## config.mk

```make
export PLATFORM = asap7
export DESIGN_NAME = baud_tick_gen
export DESIGN_NICKNAME = d
export VERILOG_FILES = /design/src/rtl/baud_pkg.sv /design/src/rtl/baud_tick_gen_prescaler.sv /design/src/rtl/baud_tick_gen.sv
export SDC_FILE = /design/constraint.sdc
export NUM_CORES = 1
export LEC_CHECK = 0
export BUFFER_PORTS_ARGS = -buffer_cell BUFx2_ASAP7_75t_R
export CAP_MARGIN = 40
export CORE_MARGIN = 1.5
export CORE_UTILIZATION = 30
export CORNER = BC
export CTS_BUF_LIST = BUFx8_ASAP7_75t_R
export DETAILED_ROUTE_END_ITERATION = 12
export PLACE_DENSITY = 0.52
export SLEW_MARGIN = 20
export SYNTH_ARGS = -nofsm -noshare
export SYNTH_HDL_FRONTEND = slang
export SYNTH_SLANG_ARGS = --single-unit
```

## constraint.sdc

```tcl
# times in ps, capacitances in fF
create_clock -name clk -period 586 [get_ports clk]
set_input_delay 58.6 -clock clk [delete_from_list [all_inputs] [get_ports clk]]
set_output_delay 58.6 -clock clk [all_outputs]
set_load 10 [all_outputs]
```

## src/rtl/baud_pkg.sv

```systemverilog
// Shared widths, divisor types and the divisor clamp for the baud tick generator.
package baud_pkg;

    localparam int unsigned DIV_W   = 16;
    localparam int unsigned FRAC_W  = 8;
    localparam int unsigned MIN_DIV = 2;

    typedef logic [DIV_W-1:0]  div_t;
    typedef logic [FRAC_W-1:0] frac_t;

    // Divisors below MIN_DIV would give a zero-length or single-cycle period.
    function automatic div_t clamp_div(input div_t val);
        return (val < DIV_W'(MIN_DIV)) ? DIV_W'(MIN_DIV) : val;
    endfunction

endpackage

```

## src/rtl/baud_tick_gen_prescaler.sv

```systemverilog
// Clock prescaler: counts divisor cycles per oversample tick and raises term_c on the last one.
// With BAUD_FRAC_DIV_EN a fractional accumulator stretches selected periods by one cycle.
module baud_prescaler
    import baud_pkg::*;
(
    input  logic  clk,
    input  logic  rst,
    input  logic  enable,
    input  logic  restart,
    input  logic  clear,
    input  div_t  divisor,
`ifdef BAUD_FRAC_DIV_EN
    input  frac_t frac,
`endif
    output logic  term_c
);

    div_t pre_q;
    div_t pre_d;
    div_t last_c;

`ifdef BAUD_FRAC_DIV_EN
    frac_t           acc_q;
    frac_t           acc_d;
    logic            stretch_q;
    logic            stretch_d;
    logic [FRAC_W:0] sum_c;

    // A carry out of the accumulator lengthens the following period by one cycle.
    assign last_c = stretch_q ? divisor : divisor - DIV_W'(1);
    assign sum_c  = {1'b0, acc_q} + {1'b0, frac};

    always_comb begin
        acc_d     = acc_q;
        stretch_d = stretch_q;
        if (restart) begin
            acc_d     = '0;
            stretch_d = 1'b0;
        end else if (term_c) begin
            acc_d     = sum_c[FRAC_W-1:0];
            stretch_d = sum_c[FRAC_W];
        end
    end

    always_ff @(posedge clk or posedge rst) begin
        if (rst) begin
            acc_q     <= '0;
            stretch_q <= 1'b0;
        end else begin
            acc_q     <= acc_d;
            stretch_q <= stretch_d;
        end
    end
`else
    assign last_c = divisor - DIV_W'(1);
`endif

    assign term_c = enable & ~restart & (pre_q == last_c);

    // clear realigns the phase whenever the divisor changes outside a period boundary.
    always_comb begin
        pre_d = pre_q;
        if (restart || clear || term_c) begin
            pre_d = '0;
        end else if (enable) begin
            pre_d = pre_q + DIV_W'(1);
        end
    end

    always_ff @(posedge clk or posedge rst) begin
        if (rst) begin
            pre_q <= '0;
        end else begin
            pre_q <= pre_d;
        end
    end

endmodule

```

## src/rtl/baud_tick_gen.sv

```systemverilog
// Bit-rate tick generator: oversample ticks, mid-bit and end-of-bit flags, bit-aligned divisor updates.
// Optional fractional divisor selected by macro BAUD_FRAC_DIV_EN.
module baud_tick_gen
    import baud_pkg::*;
#(
    parameter int unsigned DEFAULT_DIV = 27,
    parameter int unsigned OVERSAMPLE  = 16
) (
    input  logic                          clk,
    input  logic                          rst,
    input  logic                          enable,
    input  logic                          restart,
    input  logic                          div_wr,
    input  div_t                          div_val,
`ifdef BAUD_FRAC_DIV_EN
    input  frac_t                         div_frac,
`endif
    output logic                          div_busy,
    output logic                          sample_tick,
    output logic                          end_half_time,
    output logic                          end_bit_time,
    output logic [$clog2(OVERSAMPLE)-1:0] sample_idx
);

    localparam int unsigned       SUB_W    = $clog2(OVERSAMPLE);
    localparam logic [SUB_W-1:0]  SUB_LAST = SUB_W'(OVERSAMPLE - 1);
    localparam logic [SUB_W-1:0]  SUB_HALF = SUB_W'(OVERSAMPLE / 2 - 1);
    localparam div_t              RST_DIV  = DIV_W'(DEFAULT_DIV);

    div_t             div_q, div_d;
    div_t             shadow_q, shadow_d;
    logic             pending_q, pending_d;
    logic [SUB_W-1:0] sub_q, sub_d;
    logic             sample_tick_q, sample_tick_d;
    logic             end_half_q, end_half_d;
    logic             end_bit_q, end_bit_d;

    logic             term_c;
    logic             bit_end_c;
    logic             apply_c;
    logic             load_c;
    div_t             wr_div_c;

`ifdef BAUD_FRAC_DIV_EN
    frac_t            frac_q, frac_d;
    frac_t            frac_shadow_q, frac_shadow_d;
`endif

    assign wr_div_c  = clamp_div(div_val);
    assign bit_end_c = term_c & (sub_q == SUB_LAST);
    assign apply_c   = bit_end_c | restart | ~enable;
    assign load_c    = apply_c & (pending_q | div_wr);

    baud_prescaler u_prescaler (
        .clk     (clk),
        .rst     (rst),
        .enable  (enable),
        .restart (restart),
        .clear   (load_c & ~enable),
        .divisor (div_q),
`ifdef BAUD_FRAC_DIV_EN
        .frac    (frac_q),
`endif
        .term_c  (term_c)
    );

    // Sub index, divisor shadow/apply and tick output next-state.
    always_comb begin
        sub_d         = sub_q;
        div_d         = div_q;
        shadow_d      = shadow_q;
        pending_d     = pending_q;
        sample_tick_d = term_c;
        end_half_d    = term_c & (sub_q == SUB_HALF);
        end_bit_d     = bit_end_c;
`ifdef BAUD_FRAC_DIV_EN
        frac_d        = frac_q;
        frac_shadow_d = frac_shadow_q;
`endif

        if (restart) begin
            sub_d = '0;
        end else if (term_c) begin
            sub_d = (sub_q == SUB_LAST) ? '0 : sub_q + SUB_W'(1);
        end

        // A write landing on an apply edge goes straight to the live divisor.
        if (load_c) begin
            div_d     = div_wr ? wr_div_c : shadow_q;
            pending_d = 1'b0;
`ifdef BAUD_FRAC_DIV_EN
            frac_d    = div_wr ? div_frac : frac_shadow_q;
`endif
        end else if (div_wr) begin
            shadow_d      = wr_div_c;
            pending_d     = 1'b1;
`ifdef BAUD_FRAC_DIV_EN
            frac_shadow_d = div_frac;
`endif
        end
    end

    always_ff @(posedge clk or posedge rst) begin
        if (rst) begin
            sub_q         <= '0;
            div_q         <= RST_DIV;
            shadow_q      <= RST_DIV;
            pending_q     <= 1'b0;
            sample_tick_q <= 1'b0;
            end_half_q    <= 1'b0;
            end_bit_q     <= 1'b0;
`ifdef BAUD_FRAC_DIV_EN
            frac_q        <= '0;
            frac_shadow_q <= '0;
`endif
        end else begin
            sub_q         <= sub_d;
            div_q         <= div_d;
            shadow_q      <= shadow_d;
            pending_q     <= pending_d;
            sample_tick_q <= sample_tick_d;
            end_half_q    <= end_half_d;
            end_bit_q     <= end_bit_d;
`ifdef BAUD_FRAC_DIV_EN
            frac_q        <= frac_d;
            frac_shadow_q <= frac_shadow_d;
`endif
        end
    end

    assign div_busy      = pending_q;
    assign sample_tick   = sample_tick_q;
    assign end_half_time = end_half_q;
    assign end_bit_time  = end_bit_q;
    assign sample_idx    = sub_q;

endmodule
```

After elaboration in Yosys (flattened, before gate mapping)

Cells that the tools add are included.

Output and inout port bits: 8
Word-level logic and storage cells: 40
Register bits: 56
Bits of input ports: 21

Add/subtract/negate cells: 3
Mux-type cells: 9
Reductions and logical operators: 5
Equality and inequality tests: 3
Order comparisons: 1
Bitwise logic cells: 11

Operators by type and width:

| kind                    | number |
|---|---|
| $mux W16                | 4 |
| $add A16 B1 Y16 const B | 1 |
| $eq A16 B16 Y1          | 1 |
| $lt A16 B2 Y1 const B   | 1 |
| $sub A16 B1 Y16 const B | 1 |
| $mux W4                 | 3 |
| $and A1 B1 Y1           | 6 |
| $reduce_bool A2 Y1      | 3 |
| $add A4 B1 Y4 const B   | 1 |
| $eq A4 B3 Y1 const B    | 1 |
| $eq A4 B4 Y1 const B    | 1 |
| $or A1 B1 Y1            | 3 |
| $logic_or A1 B1 Y1      | 2 |
| $mux W1                 | 2 |
| $not A1 Y1              | 2 |

Depth between registers and ports, before layout

Gate-level depths: netlist of the first run.

Word-level depth: 11
Gate-level depth with buffers: 11
Mapped depth without buffers: 7

By module

From an unflattened synthesis of the first run, not the netlist that was laid out.

Cell total of the unflattened synthesis: 377
Area total of the unflattened synthesis: 52.765 sq um

Modules (own cells, without submodules):

| module         | cells each | times used | area an instance (sq um) | sequential area each (sq um) |
|---|---|---|---|---|
| baud_tick_gen  | 221        | 1          | 30.866                   | 15.163 |
| baud_prescaler | 156        | 1          | 21.899                   | 6.065 |

Worst setup path before layout of the first run

Ideal clock, no wire load.

Path kind: register to register
From: register div_q[1]
To: register div_q[10]
Required time: 570.6 ps
Period minus slack after synthesis: 316.5 ps
Library setup time: 15.4 ps
Arrival: 301.1 ps
Slack: 269.5 ps
Path buffers: 4
Cell stages (with the launch flop): 12
Path through: DFFASRHQNx1 AND5x2 BUFx3 AND4x1 XOR2x2 OR5x1 OR5x1 BUFx3 OR3x1 BUFx6f BUFx12f AOI22x1

Word-level cells in the longest chain between the ends: 7

RTL lines:

| element                    | line                          | source |
|---|---|---|
| start: declaration         | baud_tick_gen.sv:30           | `div_t div_q, div_d;` |
| start signal: assignment   | baud_tick_gen.sv:118          | `div_q <= div_d;` |
| $sub A16 B1 Y16            | baud_tick_gen_prescaler.sv:55 | `assign last_c = divisor - DIV_W'(1);` |
| $eq A16 B16 Y1             | baud_tick_gen_prescaler.sv:58 | `assign term_c = enable & ~restart & (pre_q == last_c);` |
| $and A1 B1 Y1              | baud_tick_gen_prescaler.sv:58 |  |
| $and A1 B1 Y1              | baud_tick_gen.sv:50           | `assign bit_end_c = term_c & (sub_q == SUB_LAST);` |
| $or A1 B1 Y1 (2 in series) | baud_tick_gen.sv:51           | `assign apply_c = bit_end_c \| restart \| ~enable;` |
| $and A1 B1 Y1              | baud_tick_gen.sv:52           | `assign load_c = apply_c & (pending_q \| div_wr);` |

Every way passes these cells.
A chain may end at the register's enable or synchronous reset.

Worst setup path in the final report of the first run

From: register div_q[2]
To: register shadow_q[1]

Word-level cells in the longest chain between the ends: 7

RTL lines:

| element                    | line                          | source |
|---|---|---|
| $sub A16 B1 Y16            | baud_tick_gen_prescaler.sv:55 |  |
| $eq A16 B16 Y1             | baud_tick_gen_prescaler.sv:58 |  |
| $and A1 B1 Y1              | baud_tick_gen_prescaler.sv:58 |  |
| $and A1 B1 Y1              | baud_tick_gen.sv:50           |  |
| $or A1 B1 Y1 (2 in series) | baud_tick_gen.sv:51           |  |
| $and A1 B1 Y1              | baud_tick_gen.sv:52           |  |
| end signal: assignment     | baud_tick_gen.sv:119          | `shadow_q <= shadow_d;` |
| end: declaration           | baud_tick_gen.sv:31           | `div_t shadow_q, shadow_d;` |

Every way passes these cells.

==> out/results.tsv, run 1 <==
metric	value	unit
yosys-top-cells-count	56 x DFFASRHQNx1, 35 x AND2x2, 26 x INVx1, 26 x NAND2x1, 24 x OR3x1	
synth_area	56.16	um2
cts.sinks	56	
crit_chain	AND5x2 > AND4x2 > NOR3x1 > OR5x1 > OR5x1 > BUFx3 > OR3x1 > AO22x1	
ctsHtreeMaxLevel	2	
nFillCells	900	
yosysWarningCount	1	
n_antenna_cell	0	
peakVddDrop	0.001551	V
grt_remaining_overflow	0	
vias	3861	
cts.path.max_buffers	2	
area_growth	12.05	%
vias_per_cell	6.957	
synth.most_common_cell	DFFASRHQNx1	
cp_top_family	simple AND/OR/NAND/NOR gates	
cts_post_setup_buffers_inserted	0	
timing.setup.critical_path_class	flop to flop	
fmax	2493	MHz
dr_wl_m3	545	um
p_per_area	5383	nW/um2
nets	475	
end_kind	flop	
wl_per_cell	2.040	um
worst_pin_slew	152.7	ps
grt_usage	4.934	%
ant_nets	0	
drc	0	
synth_area_leaders	DFFASRHQNx1 38%, AND2x2 5.5%, AOI22x1 4.2%	
cts-root-buf	BUFx8	
final.period_utilization	68.44	%
yosysUniqueCellTypes	37	
regArea	21.23	um2
worstPathRequired	621	ps
clk_latency	39	ps
fin_area	62.93	um2
crit_path_max_incr_delay	78	ps
cap_violations	0	
maxSlewHeadroom	52.28	%
hp-class	input pin to async pin	
cpMostUsedCell	OR5x1	
postCtsHoldBufs	0	
setup_violations	0	
slowest_stage	OR3x1	
gp_congestion	0.5395	
async_flop_share	100.0	%
startpoint_type	flop	
outcome	finished, final reports clean	
drv_slew	0	
drt_iter0_drc	113	
hold_viol	0	
period_needed	401.1	ps
crit_fanout	33	
wl_m2	491	um
dieWidth	16.68	um
dpl_cell_area	61.78	um2
synth_top_area_cell	DFFASRHQNx1	
cts_buffers	5	
path_clk_slew	15	ps
final_layout_size_suffix_gt1_share	35.60	%
whs	33.60	ps
final_core_util	34.12	%
fin_skew	2.478	ps
postSynthAreaPerCell	0.1451	um2
crit_buf_inv	1	
grt_start_max_net_pins	34	
seq_area_frac_synth	37.80	%
core_area	184.4	um2
setup_tns	0	ps
ys_ff_latch	56	
grt_pass1_wl	1839	um
synth_cells	387	
grt_pass1_vias	3559	
multi_input_area	31.39	um2
wl	1132	um
fp.dieH	16.68	um
drtPass1Iterations	4	
place_ws	188.6	ps
timing.final.ws_setup	184.9	ps
port_buffers	28	
yosys_most_used_dff	DFFASRHQNx1	
crit_arrival	436	ps
m4_length	75	um
ios	29	
cts_resized	0	
cts_tree	done	
die_area	278.3	um2
rows	50	
rsz0062_at_grt	false	
dp_hpwl	820.5	um
yosysTopAreaCellShare	37.80	%
start_util	30.45	%
leakagePower	30.78	nW
==> cell usage in the layout, fill, tap and decap left out, types with 3 or more instances in the layout <==
| cell | Yosys | routed |
|---|---|---|
| TIEHIx1 | 1 | 56 |
| OR2x2 | 18 | 18 |
| OAI22x1 | 15 | 15 |
| OR5x1 | 7 | 7 |
| OA21x2 | 14 | 14 |
| BUFx2 | 20 | 28 |
| NOR2x1 | 7 | 7 |
| XOR2x2 | 13 | 13 |
| OA211x2 | 19 | 19 |
| AND4x1 | 6 | 6 |
| AOI211x1 | 4 | 4 |
| AND2x2 | 35 | 35 |
| AOI22x1 | 16 | 16 |
| NAND2x1 | 26 | 26 |
| BUFx8 | 0 | 5 |
| AOI21x1 | 3 | 3 |
| INVx1 | 26 | 26 |
| OR4x1 | 6 | 6 |
| AO21x1 | 3 | 3 |
| OR3x1 | 24 | 24 |
| AND3x1 | 20 | 20 |
| DFFASRHQNx1 | 56 | 56 |
| OAI21x1 | 9 | 9 |
| XNOR2x2 | 13 | 13 |
==> cell type report <==
| cell class | count | share of cell area, % |
|---|---|---|
| Sequential cell | 56 | 33.73 |
| Timing Repair Buffer | 32 | 4.217 |
| Tie cell | 56 | 3.892 |
| Clock inverter | 3 | 0.4402 |
| Tap cell | 100 | 4.634 |
| Clock buffer | 5 | 1.390 |
| Inverter | 26 | 1.807 |
| Multi-Input combinational cell | 277 | 49.88 |
==> metrics by stage <==
stage / total power (W) / std cells
after floorplan: 0.0002326 / 442
after global placement: 0.0002436 / 545
after detailed placement: 0.0002451 / 547
after CTS: 0.0003409 / 555
after global routing: 0.0003507 / 555
final: 0.0003388 / 555
==> per-layer routing <==
layer | share of wire [%] | track usage (%) | vias up
M3 | 48 | 9.511 | 133
M1 | - | - | 1451
M7 | 0 | 0 | -
M4 | 6.6 | 1.599 | 19
M5 | 1.7 | 1.049 | 0
M2 | 43 | 11.88 | 2258
M6 | 0 | 0 | 0
==> worst paths after layout <==
path                       slack [ps]  cells past startpoint                     to         from
min                                34                      2  u_prescaler.pre_q[12]          rst
max reg2reg                       185                      8            shadow_q[1]     div_q[2]
min reg2reg                        39                      1            shadow_q[0]  shadow_q[0]
max                               185                      8            shadow_q[1]     div_q[2]
max in group asynchronous         479                      3          sample_idx[3]          rst
min in group clk                   36                      3          sample_idx[3]      restart
==> worst register-to-register path, stage delays in order, from the launching register on <==
cell and delay [ps]:
DFFASRHQNx1 58, AND5x2 48, AND4x2 42, NOR3x1 17
OR5x1 34, OR5x1 33, BUFx3 27, OR3x1 89
AO22x1 49
==> cell families (layout without fill, tap and decap cells) <==
group / count (synthesis) / in the layout / share of synthesized area [%]
and+or+nand+nor: 157 / 157 / 26.40
AOI/OAI and AO/OA: 94 / 94 / 22.07
DFF: 56 / 56 / 37.80
buffers and inverters: 53 / 66 / 6.231
xor gates and xnor gates: 26 / 26 / 7.425
other: 1 / 56 / 0.07788
==> state kept, by name, summed over array words and instances, names as in the netlist <==
| signal | flops |
|---|---|
| div_busy | 1 |
| div_q | 16 |
| end_bit_time | 1 |
| end_half_time | 1 |
| sample_idx | 4 |
| sample_tick | 1 |
| shadow_q | 16 |
| u_prescaler.pre_q | 16 |
==> power by group <==
| group | internal (W) | switching [W] |
|---|---|---|
| Combinational | 0.0000532 | 0.0000462 |
| Sequential | 0.000123 | 0.0000200 |
| Clock | 0.0000425 | 0.0000540 |
No activity file was read; power rests on OpenSTA's default activity.
==> run 2: changes to the inputs <==
- ABC_AREA: unset -> 1
- PLACE_DENSITY: 0.52 -> 0.53
- clock period: 586 -> 320 ps (I/O delays scaled with it)
==> run 2 against run 1 <==
Hold slack worse by 21 ps. Core utilization about the same. Global-route usage down 0.17 points. Final cell count up 31%. Critical path type unchanged. Register-to-register slack worse by 170 ps. Sequential share of layout area down 8.0 points. Clock-buffer cell count unchanged. Worst setup slack worse by 170 ps. Highest routed layer unchanged. Critical path depth up 4. Largest power group is now combinational logic. Maximum frequency up 32%.
==> out/results.tsv, run 2 <==
metric	value	unit
leakagePower	43.27	nW
rsz0062_at_grt	false	
cp_top_family	simple AND/OR/NAND/NOR gates	
die_area	352.2	um2
p_per_area	9562	nW/um2
final_layout_size_suffix_gt1_share	27.64	%
ant_nets	0	
crit_path_max_incr_delay	51	ps
core_area	241.8	um2
port_buffers	28	
fmax	3280	MHz
wl	1302	um
wl_per_cell	1.786	um
seq_area_frac_synth	28.46	%
fp.dieH	18.77	um
period_needed	304.9	ps
start_util	30.84	%
dp_hpwl	1047	um
crit_fanout	11	
rows	57	
vias_per_cell	6.129	
nets	635	
async_flop_share	100.0	%
yosysTopAreaCellShare	28.46	%
cts-root-buf	BUFx8	
gp_congestion	0.5301	
drv_slew	0	
worstPathRequired	346	ps
postSynthAreaPerCell	0.1413	um2
rr_worst_depth	12	
cts_tree	done	
yosys-top-cells-count	79 x INVx1, 58 x OAI21x1, 56 x DFFASRHQNx1	
end_kind	flop	
dieWidth	18.77	um
hold_viol	0	
timing.setup.critical_path_class	flop to flop	
clk_latency	40	ps
synth_top_area_cell	DFFASRHQNx1	
top_regs	div_q (16), shadow_q (16), u_prescaler.pre_q (16)	
drc	0	
hp-class	input pin to flop	
setup_violations	0	
synth_area	74.59	um2
cts_post_setup_buffers_inserted	0	
startpoint_type	flop	
final.period_utilization	95.27	%
cap_violations	0	
slowest_stage	DFFASRHQNx1	
grt_pass1_wl	2183	um
crit_arrival	330	ps
setup_tns	0	ps
min_path_cells	3	
crit_chain	NAND2x1 > NOR2x1 > NAND3x2 > NOR3x1 > XOR2x2 > NOR2x2 > NOR2x1 > NAND2x1 > OAI21x1 > BUFx3 > NAND3x1 > NAND2x2	
cts.path.max_buffers	2	
peakVddDrop	0.002885	V
area_growth	10.63	%
outcome	finished, final reports clean	
yosys_most_used_dff	DFFASRHQNx1	
cts.sinks	56	
n_antenna_cell	0	
synth.most_common_cell	INVx1	
ctsHtreeMaxLevel	2	
layout_commonest_cell	INVx1	
synth_cells	528	
synth_area_leaders	DFFASRHQNx1 28%, NAND3x1 10%, OAI21x1 9.1%	
maxSlewHeadroom	58.62	%
grt_remaining_overflow	0	
cts_buffers	5	
fin_skew	3.184	ps
crit_buf_inv	1	
cts_resized	0	
ios	29	
vias	4468	
postCtsHoldBufs	0	
grt_usage	4.766	%
worst_pin_slew	132.4	ps
yosysUniqueCellTypes	32	
yosysWarningCount	1	
drtPass1Iterations	4	
grt_pass1_vias	4506	
nFillCells	1147	
mostFrequentLayoutCells	77 x INVx1, 58 x OAI21x1, 56 x DFFASRHQNx1, 56 x TIEHIx1, 52 x NOR2x1	
ys_ff_latch	56	
path_clk_slew	16	ps
grt_start_max_net_pins	38	
path_depth	12	
drt_iter0_drc	117	
final_core_util	34.12	%
==> run 2: layer usage <==
layer / routed length, um / track usage, % / vias up
M7: 0 / 0 / -
M6: 0 / 0 / 0
M5: 18 / 0.7593 / 0
M4: 55 / 1.229 / 16
M3: 659 / 10.01 / 106
M2: 569 / 11.04 / 2567
M1: - / - / 1779
==> run 2: cell type report <==
cell class                 count  area, um2  share of cell area, %
clock inverter                 3     0.2624                 0.3180
inverter                      82      3.660                  4.435
tie                           56      2.449                  2.968
sequential                    56      21.23                  25.72
tap                          114      3.324                  4.028
timing repair buffer          48      3.907                  4.735
multi-input combinational    365      46.82                  56.73
clock buffer                   5     0.8748                  1.060
==> run 2: report_power, final <==
part           switching, W  internal [W]  leakage [nW]
Clock             0.0000981     0.0000775         0.957
Combinational      0.000233      0.000143          36.3
Sequential        0.0000247      0.000212          6.01
==> run 2: worst reg2reg max path: stages (launching register included) <==
cell and delay [ps]:
DFFASRHQNx1 51, NAND2x1 21, NOR2x1 21, NAND3x2 29
NOR3x1 22, XOR2x2 33, NOR2x2 11, NOR2x1 15
NAND2x1 9, OAI21x1 17, BUFx3 34, NAND3x1 19
NAND2x2 10
==> run 2: worst paths after layout <==
| path | from | end | slack, ps |
|---|---|---|---|
| setup reg to reg | div_q[9] | div_q[11] | 15 |
| hold reg to reg | u_prescaler.pre_q[2] | u_prescaler.pre_q[2] | 39 |
| setup / recovery | div_q[9] | div_q[11] | 15 |
| max in group asynchronous | rst | sample_tick | 227 |
| hold / removal | restart | sample_idx[0] | 13 |
| min in group asynchronous | rst | shadow_q[15] | 17 |
==> run 2: cell families after synthesis <==
group | Yosys count | share of synthesized area, %
AOI/OAI and AO/OA | 99 | 14.76
DFF | 56 | 28.46
other | 1 | 0.05864
buffers and inverters | 106 | 8.718
and+or+nand+nor | 225 | 39.19
xor gates and xnor gates | 41 | 8.815
==> run 2: through the flow <==
stage,hold slack (ps),setup WS [ps],cell area [um2],cells,power (W)
2_1_floorplan,37.00,28.52,77.00,583,0.0005872
3_3_place_gp,38.46,22.21,81.39,721,0.0006182
3_5_place_dp,38.83,18.72,81.39,721,0.0006209
4_1_cts,12.68,15.50,82.52,729,0.0007982
5_1_grt,12.01,1.994,82.52,729,0.0008232
6_report,12.88,15.14,82.52,729,0.0007891
